**src/rtl/alu_serial_ctrl.sv**
```systemverilog
`default_nettype none
// ============================================================================
// Module      : alu_serial_ctrl
// Description : Bit-serial 32-bit ALU sequencer driving an external 1-bit slice
// Revision    : 1.0 - initial release
// ============================================================================
module alu_serial_ctrl (
    input  logic        clk_i,
    input  logic        rst_i,
    input  logic        start_i,
    input  logic [31:0] src1_i,
    input  logic [31:0] src2_i,
    input  logic [3:0]  ctrl_i,
    output logic        ready_o,
    output logic        done_o,
    output logic [31:0] result_o,
    output logic        zero_o,
    output logic        cout_o,
    output logic        overflow_o,
    output logic        slice_src1_o,
    output logic        slice_src2_o,
    output logic        slice_less_o,
    output logic        slice_ainvert_o,
    output logic        slice_binvert_o,
    output logic        slice_cin_o,
    output logic [1:0]  slice_op_o,
    input  logic        slice_result_i,
    input  logic        slice_cout_i
);

    localparam logic [3:0] c_ctrl_and = 4'b0000;
    localparam logic [3:0] c_ctrl_or  = 4'b0001;
    localparam logic [3:0] c_ctrl_add = 4'b0010;
    localparam logic [3:0] c_ctrl_sub = 4'b0110;
    localparam logic [3:0] c_ctrl_slt = 4'b0111;
    localparam logic [3:0] c_ctrl_nor = 4'b1100;

    localparam logic [1:0] c_op_or   = 2'b00;
    localparam logic [1:0] c_op_and  = 2'b01;
    localparam logic [1:0] c_op_add  = 2'b10;

    typedef enum logic [1:0] {
        S_IDLE = 2'd0,
        S_RUN  = 2'd1,
        S_DONE = 2'd2
    } state_t;

    state_t      r_state;
    state_t      w_next_state;

    logic [31:0] r_src1;
    logic [31:0] r_src2;
    logic [3:0]  r_ctrl;
    logic [4:0]  r_idx;
    logic        r_carry;
    logic [30:0] r_acc;
    logic [31:0] r_result;
    logic        r_cout;
    logic        r_ovf;

    logic [1:0]  w_op;
    logic        w_ainv;
    logic        w_binv;
    logic        w_arith;
    logic        w_slt;
    logic        w_logic;
    logic        w_cin;
    logic        w_last;
    logic        w_ovf31;
    logic [31:0] w_sum_full;
    logic [31:0] w_fin_result;
    logic        w_fin_cout;
    logic        w_fin_ovf;

    // Decode from the latched control so late ctrl_i changes cannot leak in.
    always_comb begin
        w_op    = c_op_or;
        w_ainv  = 1'b0;
        w_binv  = 1'b0;
        w_arith = 1'b0;
        w_slt   = 1'b0;
        w_logic = 1'b0;
        case (r_ctrl)
            c_ctrl_and: begin w_op = c_op_and; w_logic = 1'b1; end
            c_ctrl_or:  begin w_op = c_op_or;  w_logic = 1'b1; end
            c_ctrl_add: begin w_op = c_op_add; w_arith = 1'b1; end
            c_ctrl_sub: begin w_op = c_op_add; w_binv = 1'b1; w_arith = 1'b1; end
            c_ctrl_slt: begin w_op = c_op_add; w_binv = 1'b1; w_slt = 1'b1; end
            c_ctrl_nor: begin
                w_op    = c_op_and;
                w_ainv  = 1'b1;
                w_binv  = 1'b1;
                w_logic = 1'b1;
            end
            default: ;
        endcase
    end

    assign w_cin  = (r_idx == 5'd0) ? w_binv : r_carry;
    assign w_last = (r_idx == 5'd31);

    // MSB results come straight from the slice on the final RUN cycle.
    assign w_ovf31    = w_cin ^ slice_cout_i;
    assign w_sum_full = {slice_result_i, r_acc};

    always_comb begin
        w_fin_result = 32'd0;
        w_fin_cout   = 1'b0;
        w_fin_ovf    = 1'b0;
        if (w_arith) begin
            w_fin_result = w_sum_full;
            w_fin_cout   = slice_cout_i;
            w_fin_ovf    = w_ovf31;
        end else if (w_slt) begin
            w_fin_result = {31'd0, slice_result_i ^ w_ovf31};
        end else if (w_logic) begin
            w_fin_result = w_sum_full;
        end
    end

    always_ff @(posedge clk_i or posedge rst_i) begin
        if (rst_i) begin
            r_state <= S_IDLE;
        end else begin
            r_state <= w_next_state;
        end
    end

    always_comb begin
        w_next_state    = r_state;
        ready_o         = 1'b0;
        done_o          = 1'b0;
        slice_src1_o    = 1'b0;
        slice_src2_o    = 1'b0;
        slice_less_o    = 1'b0;
        slice_ainvert_o = 1'b0;
        slice_binvert_o = 1'b0;
        slice_cin_o     = 1'b0;
        slice_op_o      = 2'b00;
        case (r_state)
            S_IDLE: begin
                ready_o = 1'b1;
                if (start_i) begin
                    w_next_state = S_RUN;
                end
            end
            S_RUN: begin
                slice_src1_o    = r_src1[r_idx];
                slice_src2_o    = r_src2[r_idx];
                slice_ainvert_o = w_ainv;
                slice_binvert_o = w_binv;
                slice_cin_o     = w_cin;
                slice_op_o      = w_op;
                if (w_last) begin
                    w_next_state = S_DONE;
                end
            end
            S_DONE: begin
                done_o       = 1'b1;
                w_next_state = S_IDLE;
            end
            default: w_next_state = S_IDLE;
        endcase
    end

    always_ff @(posedge clk_i or posedge rst_i) begin
        if (rst_i) begin
            r_src1   <= 32'd0;
            r_src2   <= 32'd0;
            r_ctrl   <= 4'd0;
            r_idx    <= 5'd0;
            r_carry  <= 1'b0;
            r_acc    <= 31'd0;
            r_result <= 32'd0;
            r_cout   <= 1'b0;
            r_ovf    <= 1'b0;
        end else begin
            case (r_state)
                S_IDLE: begin
                    if (start_i) begin
                        r_src1 <= src1_i;
                        r_src2 <= src2_i;
                        r_ctrl <= ctrl_i;
                        r_idx  <= 5'd0;
                    end
                end
                S_RUN: begin
                    r_carry <= slice_cout_i;
                    if (w_last) begin
                        r_result <= w_fin_result;
                        r_cout   <= w_fin_cout;
                        r_ovf    <= w_fin_ovf;
                        r_idx    <= 5'd0;
                    end else begin
                        r_acc[r_idx] <= slice_result_i;
                        r_idx        <= r_idx + 5'd1;
                    end
                end
                default: ;
            endcase
        end
    end

    assign result_o   = r_result;
    assign cout_o     = r_cout;
    assign overflow_o = r_ovf;
    assign zero_o     = (r_result == 32'd0);

endmodule
`default_nettype wire

```
**config.mk**
```make
export PLATFORM = asap7
export DESIGN_NAME = alu_serial_ctrl
export DESIGN_NICKNAME = d
export VERILOG_FILES = /design/src/rtl/alu_serial_ctrl.sv
export SDC_FILE = /design/constraint.sdc
export NUM_CORES = 1
export LEC_CHECK = 0
export BUFFER_PORTS_ARGS = -buffer_cell BUFx2_ASAP7_75t_R
export CAP_MARGIN = 20
export CORE_MARGIN = 1
export CORE_UTILIZATION = 58
export CORNER = BC
export DETAILED_ROUTE_END_ITERATION = 8
export GPL_TIMING_DRIVEN = 0
export MAX_ROUTING_LAYER = M5
export PLACE_DENSITY = 0.81
export SLEW_MARGIN = 10
export SYNTH_ARGS = -nofsm -noshare
export SYNTH_HDL_FRONTEND = slang
export SYNTH_SLANG_ARGS = --single-unit
```
**constraint.sdc**
```tcl
# times in ps, capacitances in fF
create_clock -name clk_i -period 310 [get_ports clk_i]
set_input_delay 31 -clock clk_i [delete_from_list [all_inputs] [get_ports clk_i]]
set_output_delay 31 -clock clk_i [all_outputs]
set_load 2 [all_outputs]
```
[Word-level counts from Yosys, hierarchy flattened]
Cells that the tools add are included.
Storage, ports and cells
  bits in registers: 141
  bits of input ports: 73
  output and inout port bits: 45
  logic and storage cells: 75
Cells by class
  add/sub/neg operators: 1
  $lt $le $gt $ge: 2
  equality and inequality tests: 10
  multiplexer cells: 33
  bitwise logic cells: 3
  reductions and logical operators: 16
Operators by type and width (number)
  $mux W32: 3
  $logic_not A32 Y1: 1
  $bwmux W31: 1
  $mux W1: 18
  $bmux W1 S5: 2
  $mux W5: 2
  $pmux W5 S2: 1
  $reduce_and A2 Y1: 5
  $reduce_or A3 Y1: 3
  $eq A4 B3 Y1 const B: 2
  $pmux W2 S2: 2
  $lt A5 B6 Y1 const B: 1
  $mux W2: 3
  $add A5 B1 Y5 const B: 1
  $demux W1 S5: 1
  $eq A5 B5 Y1 const B: 1
  $ge A5 B1 Y1 const B: 1
  $logic_not A5 Y1: 1
  $eq A4 B1 Y1 const B: 1
  $eq A4 B2 Y1 const B: 1
  $eq A4 B4 Y1 const B: 1
  $logic_not A4 Y1: 1
  $ne A2 B2 Y1 const B: 2
  $reduce_or A2 Y1: 2
  other kinds (7): 8

[Depth between registers and ports, before layout]
Gate-level depths: netlist (run 1).
  depth in word-level cells: 8
  depth in mapped cells: 8
  mapped depth without buffers: 5

[Least setup slack after synthesis (run 1)]
No wires, ideal clock.
  path type: reg-to-output
  from: register r_idx[0]
  to: output port slice_src2_o
  arrival: 171.7 ps
  required time: 279.0 ps
  setup slack: 107.3 ps
  cell stages (with the launch flop): 7
  buffers on the path: 1
  path through: DFFASRHQNx1 -> INVx1 -> BUFx2 -> OA211x2 -> OA211x2 -> OR4x1 -> OA21x2
On the way
  longest elaborated chain between the ends: 3
RTL lines
  start, declared: RTL line 54  | logic [4:0] r_idx;
  start signal, assigned: RTL line 196  | r_idx <= r_idx + 5'd1;
  $bmux W1 S5: RTL line 149  | slice_src2_o = r_src2[r_idx];
  $mux W1 (not written as such): RTL line 149
  $mux W1: RTL line 140  | case (r_state)
  end, declared: RTL line 21  | output logic slice_src2_o,
No other way between the ends. The select of a mux whose other input is x is not followed.

[Final worst setup path (run 1)]
  from: register r_idx[0]
  to: output port slice_src1_o
On the way
  longest elaborated chain between the ends: 3
RTL lines
  $bmux W1 S5: RTL line 148  | slice_src1_o = r_src1[r_idx];
  $mux W1 (not written as such): RTL line 148
  $mux W1: RTL line 140
  end, declared: RTL line 20  | output logic slice_src1_o,
No other way between the ends. The select of a mux whose other input is x is not followed.

==> results of run 1 <==
==> per-stage QoR <==
stage	worst slack [ps]	instance area (sq um)	hold slack [ps]	utilization (%)
2_1_floorplan	15.6	112	35.9	-
3_3_place_gp	-56.4	123	40.3	69.4
3_5_place_dp	76.2	124	40.5	69.7
4_1_cts	9.22	137	2.55	77.1
5_1_grt	1.09	137	0.796	77.1
6_report	8.69	137	4.08	77.1
==> area by class of cell <==
type / instances / area [sq um] / share of cell area (%)
Multi-Input combinational cell: 428 / 43.9 / 32.0
Buffer: 54 / 4.90 / 3.57
Timing Repair Buffer: 223 / 16.8 / 12.2
Inverter: 83 / 3.69 / 2.69
Sequential cell: 141 / 53.5 / 39.0
Tie cell: 142 / 6.21 / 4.53
Clock inverter: 10 / 0.889 / 0.649
Tap cell: 98 / 2.86 / 2.08
Clock buffer: 22 / 4.42 / 3.22
==> placed cells by master (no fill, tap or decap), types with 2 or more instances in the layout <==
master       instances
OA21x2              86
OA211x2             30
OR2x2               37
INVx3                3
OAI22x1             30
OR3x1               40
BUFx16f              2
OR4x1                7
BUFx8                2
AND3x1              13
BUFx3               11
BUFx12               3
NOR2x1               6
INVx4                5
BUFx10              16
BUFx6f               3
BUFx2              251
XNOR2x2              2
TIEHIx1            141
AO22x1               2
AND4x1               6
INVx1               80
AO21x1              11
OR3x2                3
NAND2x1             69
AND5x1               5
OAI21x1             34
INVx5                3
AND2x2              35
BUFx4f               9
INVx2                2
DFFASRHQNx1        141
==> registers in the layout (all words and copies together), names as in the netlist <==
register    cells
cout_o          1
r_state         2
r_ctrl          4
r_acc          31
r_idx           5
r_carry         1
result_o       32
overflow_o      1
r_src2         32
r_src1         32
==> cell families after synthesis <==
group / count (synthesis) / share of synthesized area, %
buffers and inverters: 137 / 8.07
AO/OA/AOI/OAI: 200 / 21.7
other: 2 / 0.0825
flip-flops: 141 / 50.4
XOR/XNOR: 3 / 0.468
AND/OR/NAND/NOR: 225 / 19.3
==> tightest hold or removal path, cell delays in order <==
cell     delay (ps)
BUFx2            10
BUFx2            16
XNOR2x1           7
AO22x2           14
==> worst paths after layout <==
kind                       cells past startpoint                        to  slack [ps]                   start
setup / recovery                               7              slice_src1_o           9    r_idx[0]$_DFFE_PP0P_
setup reg to reg                               6     r_src1[2]$_DFFE_PP0P_          90  r_state[1]$_DFFE_PP0P_
min in group asynchronous                      4  result_o[28]$_DFFE_PP0P_           5                   rst_i
hold reg to reg                                1   result_o[5]$_DFFE_PP0P_          38    r_acc[5]$_DFFE_PP0P_
hold / removal                                 4    overflow_o$_DFFE_PP0P_           4            slice_cout_i
max in group asynchronous                      5   result_o[1]$_DFFE_PP0P_         233                   rst_i
==> report_power, final <==
part	internal, mW	total (mW)	switching, mW	leakage, nW
clock	0.417	0.710	0.293	4.87
sequential	1.03	1.25	0.226	16.3
combinational	0.878	1.67	0.793	50.4
==> layer usage <==
layer	vias to the layer above	GRT usage [%]
M1	2991	-
M2	4285	25.6
M3	478	26.0
M4	91	2.53
M5	0	3.51
M6	0	-
M7	-	-
==> flow_summary.json, run 1 <==
{
  "start_util_pct": 59.6,
  "synth_top_cell_by_area": "DFFASRHQNx1",
  "fill_cells": 898,
  "worstPathRequired_ps": 279,
  "drive_gt1_share_pct": 46.3,
  "grt.total_usage_pct": 15.4,
  "clk_path_buf_depth": 2,
  "fin_setup_tns_ps": 0,
  "ioPinCount": 118,
  "path_common_cell": "BUFx2",
  "rsz0062_at_grt": "false",
  "power_leakage_nw": 71.6,
  "synth_top_area_share_pct": 50.4,
  "cts_tree": "built",
  "ir_worst_vdd_uv": 7170,
  "p_total_mw": 3.63,
  "gp_congestion": 0.587,
  "wl_m2_microns": 802,
  "hp-class": "in2reg",
  "top_layer": "M5",
  "ys.flop_type": "DFFASRHQNx1",
  "end_kind": "output port",
  "synth_area_leaders": "DFFASRHQNx1 (50%), OA21x2 (8.3%), NAND2x1 (5.7%)",
  "fin_cells": 1201,
  "slew_headroom_pct": 73.7,
  "h-tree-depth": 4,
  "drc": 0,
  "setup_viol": 0,
  "die_area_sq_um": 241,
  "overflow": 0,
  "grt_pass1_vias": 7421,
  "grt_first_pass_wirelength_microns": 3680,
  "yosysUniqueCellTypes": 39,
  "cts_buffers": 17,
  "crit_buf_inv": 3,
  "dr_total_vias": 7845,
  "crit_arrival_ps": 270,
  "dp_cells": 1063,
  "dr_wl_m4_microns": 178,
  "status": "completed",
  "netlist_area_sq_um": 106,
  "yosys_warnings": 1,
  "critPathTopFamily": "compound AO/OA/AOI/OAI gates",
  "postCtsSetupBuffers": 0,
  "dr.pass1.iters": 4,
  "max_freq_ghz": 3.32,
  "nets": 1163,
  "io_buffers": 115,
  "antenna_left": 0,
  "critPathMaxFanout": 10,
  "die_w_microns": 15.5,
  "worstPathCellList": "INVx1 -> BUFx2 -> OA211x2 -> OA21x2 -> OR4x1 -> OA31x2 -> BUFx2",
  "fin_skew_ps": 3.67,
  "syn_to_final_growth_pct": 29.3,
  "cpPeakStageDelay_ps": 56,
  "syn-mean-instance-area_sq_um": 0.150,
  "tightest_slew_ps": 84.2,
  "core_sq_um": 178,
  "worstSetupStartpointType": "flop",
  "post-route-period-util_pct": 97.2,
  "synthTopCellsByCount": "DFFASRHQNx1 (141), OA21x2 (86), INVx1 (81)",
  "clock-sinks": 141,
  "cts.repair.resized": 0,
  "yosys.cell_count.top_type": "DFFASRHQNx1",
  "async_flop_share_pct": 100,
  "dp_hpwl_microns": 1590,
  "powerDensity_nw_per_um2": 26500,
  "path_clk_slew_ps": 12,
  "wirelength_microns": 2290,
  "die_h_microns": 15.5,
  "drt_iter0_markers": 185,
  "ctsHoldBuffers": 106,
  "clk_latency_ps": 62,
  "yosysSeqAreaShare_pct": 50.4,
  "worstSetupPathType": "reg2out",
  "grt_max_degree": 58,
  "root_buffer": "BUFx4",
  "drv_cap": 0,
  "syn_inst": 708,
  "yosys_register_bits": 141,
  "slowest_stage": "DFFASRHQNx1",
  "slew_viol_final": 0,
  "rows": 49,
  "wl_m3_microns": 1230,
  "period_minus_slack_ps": 301,
  "diodes": 0,
  "wl_per_cell_microns": 1.91,
  "hold_viol": 0,
  "viasPerCell": 6.53
}
No activity file was read; power rests on OpenSTA's default activity.
==> run 2, diff against run 1 <==
Settings changed: CORE_UTILIZATION 58 to 53, PLACE_DENSITY 0.81 to 0.78.
Clock period 310 ps to 275 ps, I/O delays scaled along.
==> run 2 against run 1 <==
  * The run now ends with negative setup slack unresolved
  * Critical endpoint unchanged
  * Total power grew 14%
  * Setup slack got worse by 17 ps
  * Largest power group unchanged
  * Worst hold slack lost 1.8 ps
  * Combinational power is 19% higher
  * Critical path depth grew 1
  * Sequential cell count unchanged
  * Via count is 3.2% higher
  * Register-to-register slack worse by 31 ps
  * Sequential share of layout area shrank 0.93 points
  * Sequential power up 13%
  * Routed wire length grew 4.1%
  * Clock power rose by 7.6%
==> flow_summary.json, run 2 (synthesis gave the netlist of run 1 again) <==
{
  "worstHoldEndpoint": "r_src2[16]$_DFFE_PP0P_",
  "hold_viol": 0,
  "drv_cap": 0,
  "wl_per_cell_microns": 1.92,
  "clk_path_buf_depth": 2,
  "dp_hpwl_microns": 1620,
  "nets": 1200,
  "fill_cells": 971,
  "grt_pass1_vias": 7562,
  "hp-class": "in2reg",
  "drt_iter0_markers": 158,
  "fin_cells": 1243,
  "tightest_slew_ps": 102,
  "period_minus_slack_ps": 283,
  "end_kind": "output port",
  "antenna_left": 0,
  "finalInstanceArea_sq_um": 140,
  "viasPerCell": 6.51,
  "h-tree-depth": 4,
  "root_buffer": "BUFx4",
  "slew_headroom_pct": 68.2,
  "syn_to_final_growth_pct": 32.5,
  "die_w_microns": 16.1,
  "path_clk_slew_ps": 13,
  "worstHoldPathCells": 4,
  "clk_latency_ps": 62,
  "cts_buffers": 17,
  "core_sq_um": 198,
  "top_usage_layer": "M3",
  "critPathMaxFanout": 7,
  "worstReg2RegEnd": "r_src1[9]$_DFFE_PP0P_",
  "gp_congestion": 0.605,
  "worstHoldStart": "src2_i[16]",
  "dp_cells": 1069,
  "grtUsagem3_pct": 23.9,
  "p_total_mw": 4.16,
  "worstPathRequired_ps": 248,
  "io_buffers": 115,
  "worstSetupStartpointType": "flop",
  "die_h_microns": 16.1,
  "setup_slack_ps": -8.41,
  "ir_worst_vdd_uv": 9430,
  "worst_r2r_path_depth": 6,
  "post-route-period-util_pct": 103,
  "layout_commonest_cell": "BUFx2",
  "grt.total_usage_pct": 14.2,
  "dr_total_vias": 8098,
  "fin_setup_tns_ps": -16.4,
  "diodes": 0,
  "power_leakage_nw": 73.9,
  "dr.pass1.iters": 4,
  "status": "finished, violations left",
  "slew_viol_final": 0,
  "start_util_pct": 53.6,
  "drive_gt1_share_pct": 48.1,
  "worstSetupPathType": "reg2out",
  "overflow": 0,
  "setup_viol": 2,
  "clock-sinks": 141,
  "final_cell_mix": "BUFx2 (279), DFFASRHQNx1 (141), TIEHIx1 (141)",
  "cts_tree": "built",
  "r2r-start": "r_state[1]$_DFFE_PP0P_",
  "rows": 52,
  "rsz0062_at_grt": "true",
  "crit_arrival_ps": 256,
  "drc": 0,
  "violations": "negative setup slack",
  "wirelength_microns": 2380,
  "whs_ps": 2.31,
  "m4_usage_pct": 2.93,
  "die_area_sq_um": 261,
  "grt_first_pass_wirelength_microns": 3650,
  "powerDensity_nw_per_um2": 29600,
  "max_freq_ghz": 3.53,
  "grt_util_m2_pct": 23.0,
  "placed_cell_area_sq_um": 124,
  "ioPinCount": 118,
  "r2r_slack_ps": 58,
  "grt_max_degree": 59,
  "fin_skew_ps": 3.50
}
run 2: cell types whose count changed in the layout (fill, tap and decap cells not counted):
cell     change
INVx1        -1
BUFx2       +28
BUFx12f      +2
INVx4        -4
BUFx8        +2
INVx3        +3
BUFx3        +4
BUFx6f       +5
INVx2        +1
BUFx4f       -1
INVx5        -1
BUFx12       -2
run 2: critical path, cell delays in order, from the launching register on:
cell	delay (ps)
DFFASRHQNx1	42
BUFx6f	19
BUFx12f	16
BUFx6f	15
OA211x2	22
OA21x2	17
OR4x1	25
OA31x2	19
BUFx3	15
run 2: final cells by class:
cell class | instances | area [sq um] | share of cell area (%)
plain buffers | 54 | 5.42 | 3.86
clock buffers | 23 | 4.37 | 3.11
tie cells | 142 | 6.21 | 4.42
repair buffers | 260 | 19.7 | 14.0
clock inverters | 8 | 0.656 | 0.467
well taps | 104 | 3.03 | 2.16
inverters | 83 | 3.70 | 2.64
multi-input cells | 428 | 43.9 | 31.3
flip-flops and latches | 141 | 53.5 | 38.1
run 2: worst max path at each step:
| stage | start | endpoint | cells after the start |
|---|---|---|---|
| floorplan | r_idx[0]$_DFFE_PP0P_ | slice_src2_o | 6 |
| global placement | r_idx[0]$_DFFE_PP0P_ | slice_src1_o | 7 |
| detailed placement | r_idx[0]$_DFFE_PP0P_ | slice_src1_o | 7 |
| CTS | r_idx[1]$_DFFE_PP0P_ | slice_src1_o | 8 |
| global route | r_idx[1]$_DFFE_PP0P_ | slice_src2_o | 8 |
| finish | r_idx[1]$_DFFE_PP0P_ | slice_src1_o | 8 |
run 2: per-stage QoR:
step | utilization, % | worst slack, ps
floorplan | - | 75.8
global placement | 62.5 | 45.0
detailed placement | 62.8 | 44.1
CTS | 69.9 | -7.09
global route | 71.0 | -15.5
finish | 71.0 | -8.41
run 2: power by group:
group          internal, mW  total, mW  leakage [nW]  switching, mW
registers              1.16       1.41          16.3          0.249
clock network         0.453      0.764          4.56          0.311
logic                  1.06       1.98          53.1          0.929
run 2: timing repair:
| item | in CTS | in global routing |
|---|---|---|
| pin swaps | 1 | 3 |
| hold buffers | 109 | 29 |
| endpoints found under the hold margin | 108 | 29 |
| gates cloned | 3 | 0 |
| resized for setup | 18 | 1 |
| setup buffers | 2 | 0 |
| endpoints found under the setup margin | 2 | 2 |
run 2: metal layers:
layer | share of wire (%) | vias up | wire [microns]
M5 | 3.2 | 0 | 77
M3 | 54 | 542 | 1290
M2 | 33 | 4389 | 792
M1 | - | 3064 | -
M4 | 9.2 | 103 | 220
M7 | 0 | - | 0
M6 | 0 | 0 | 0
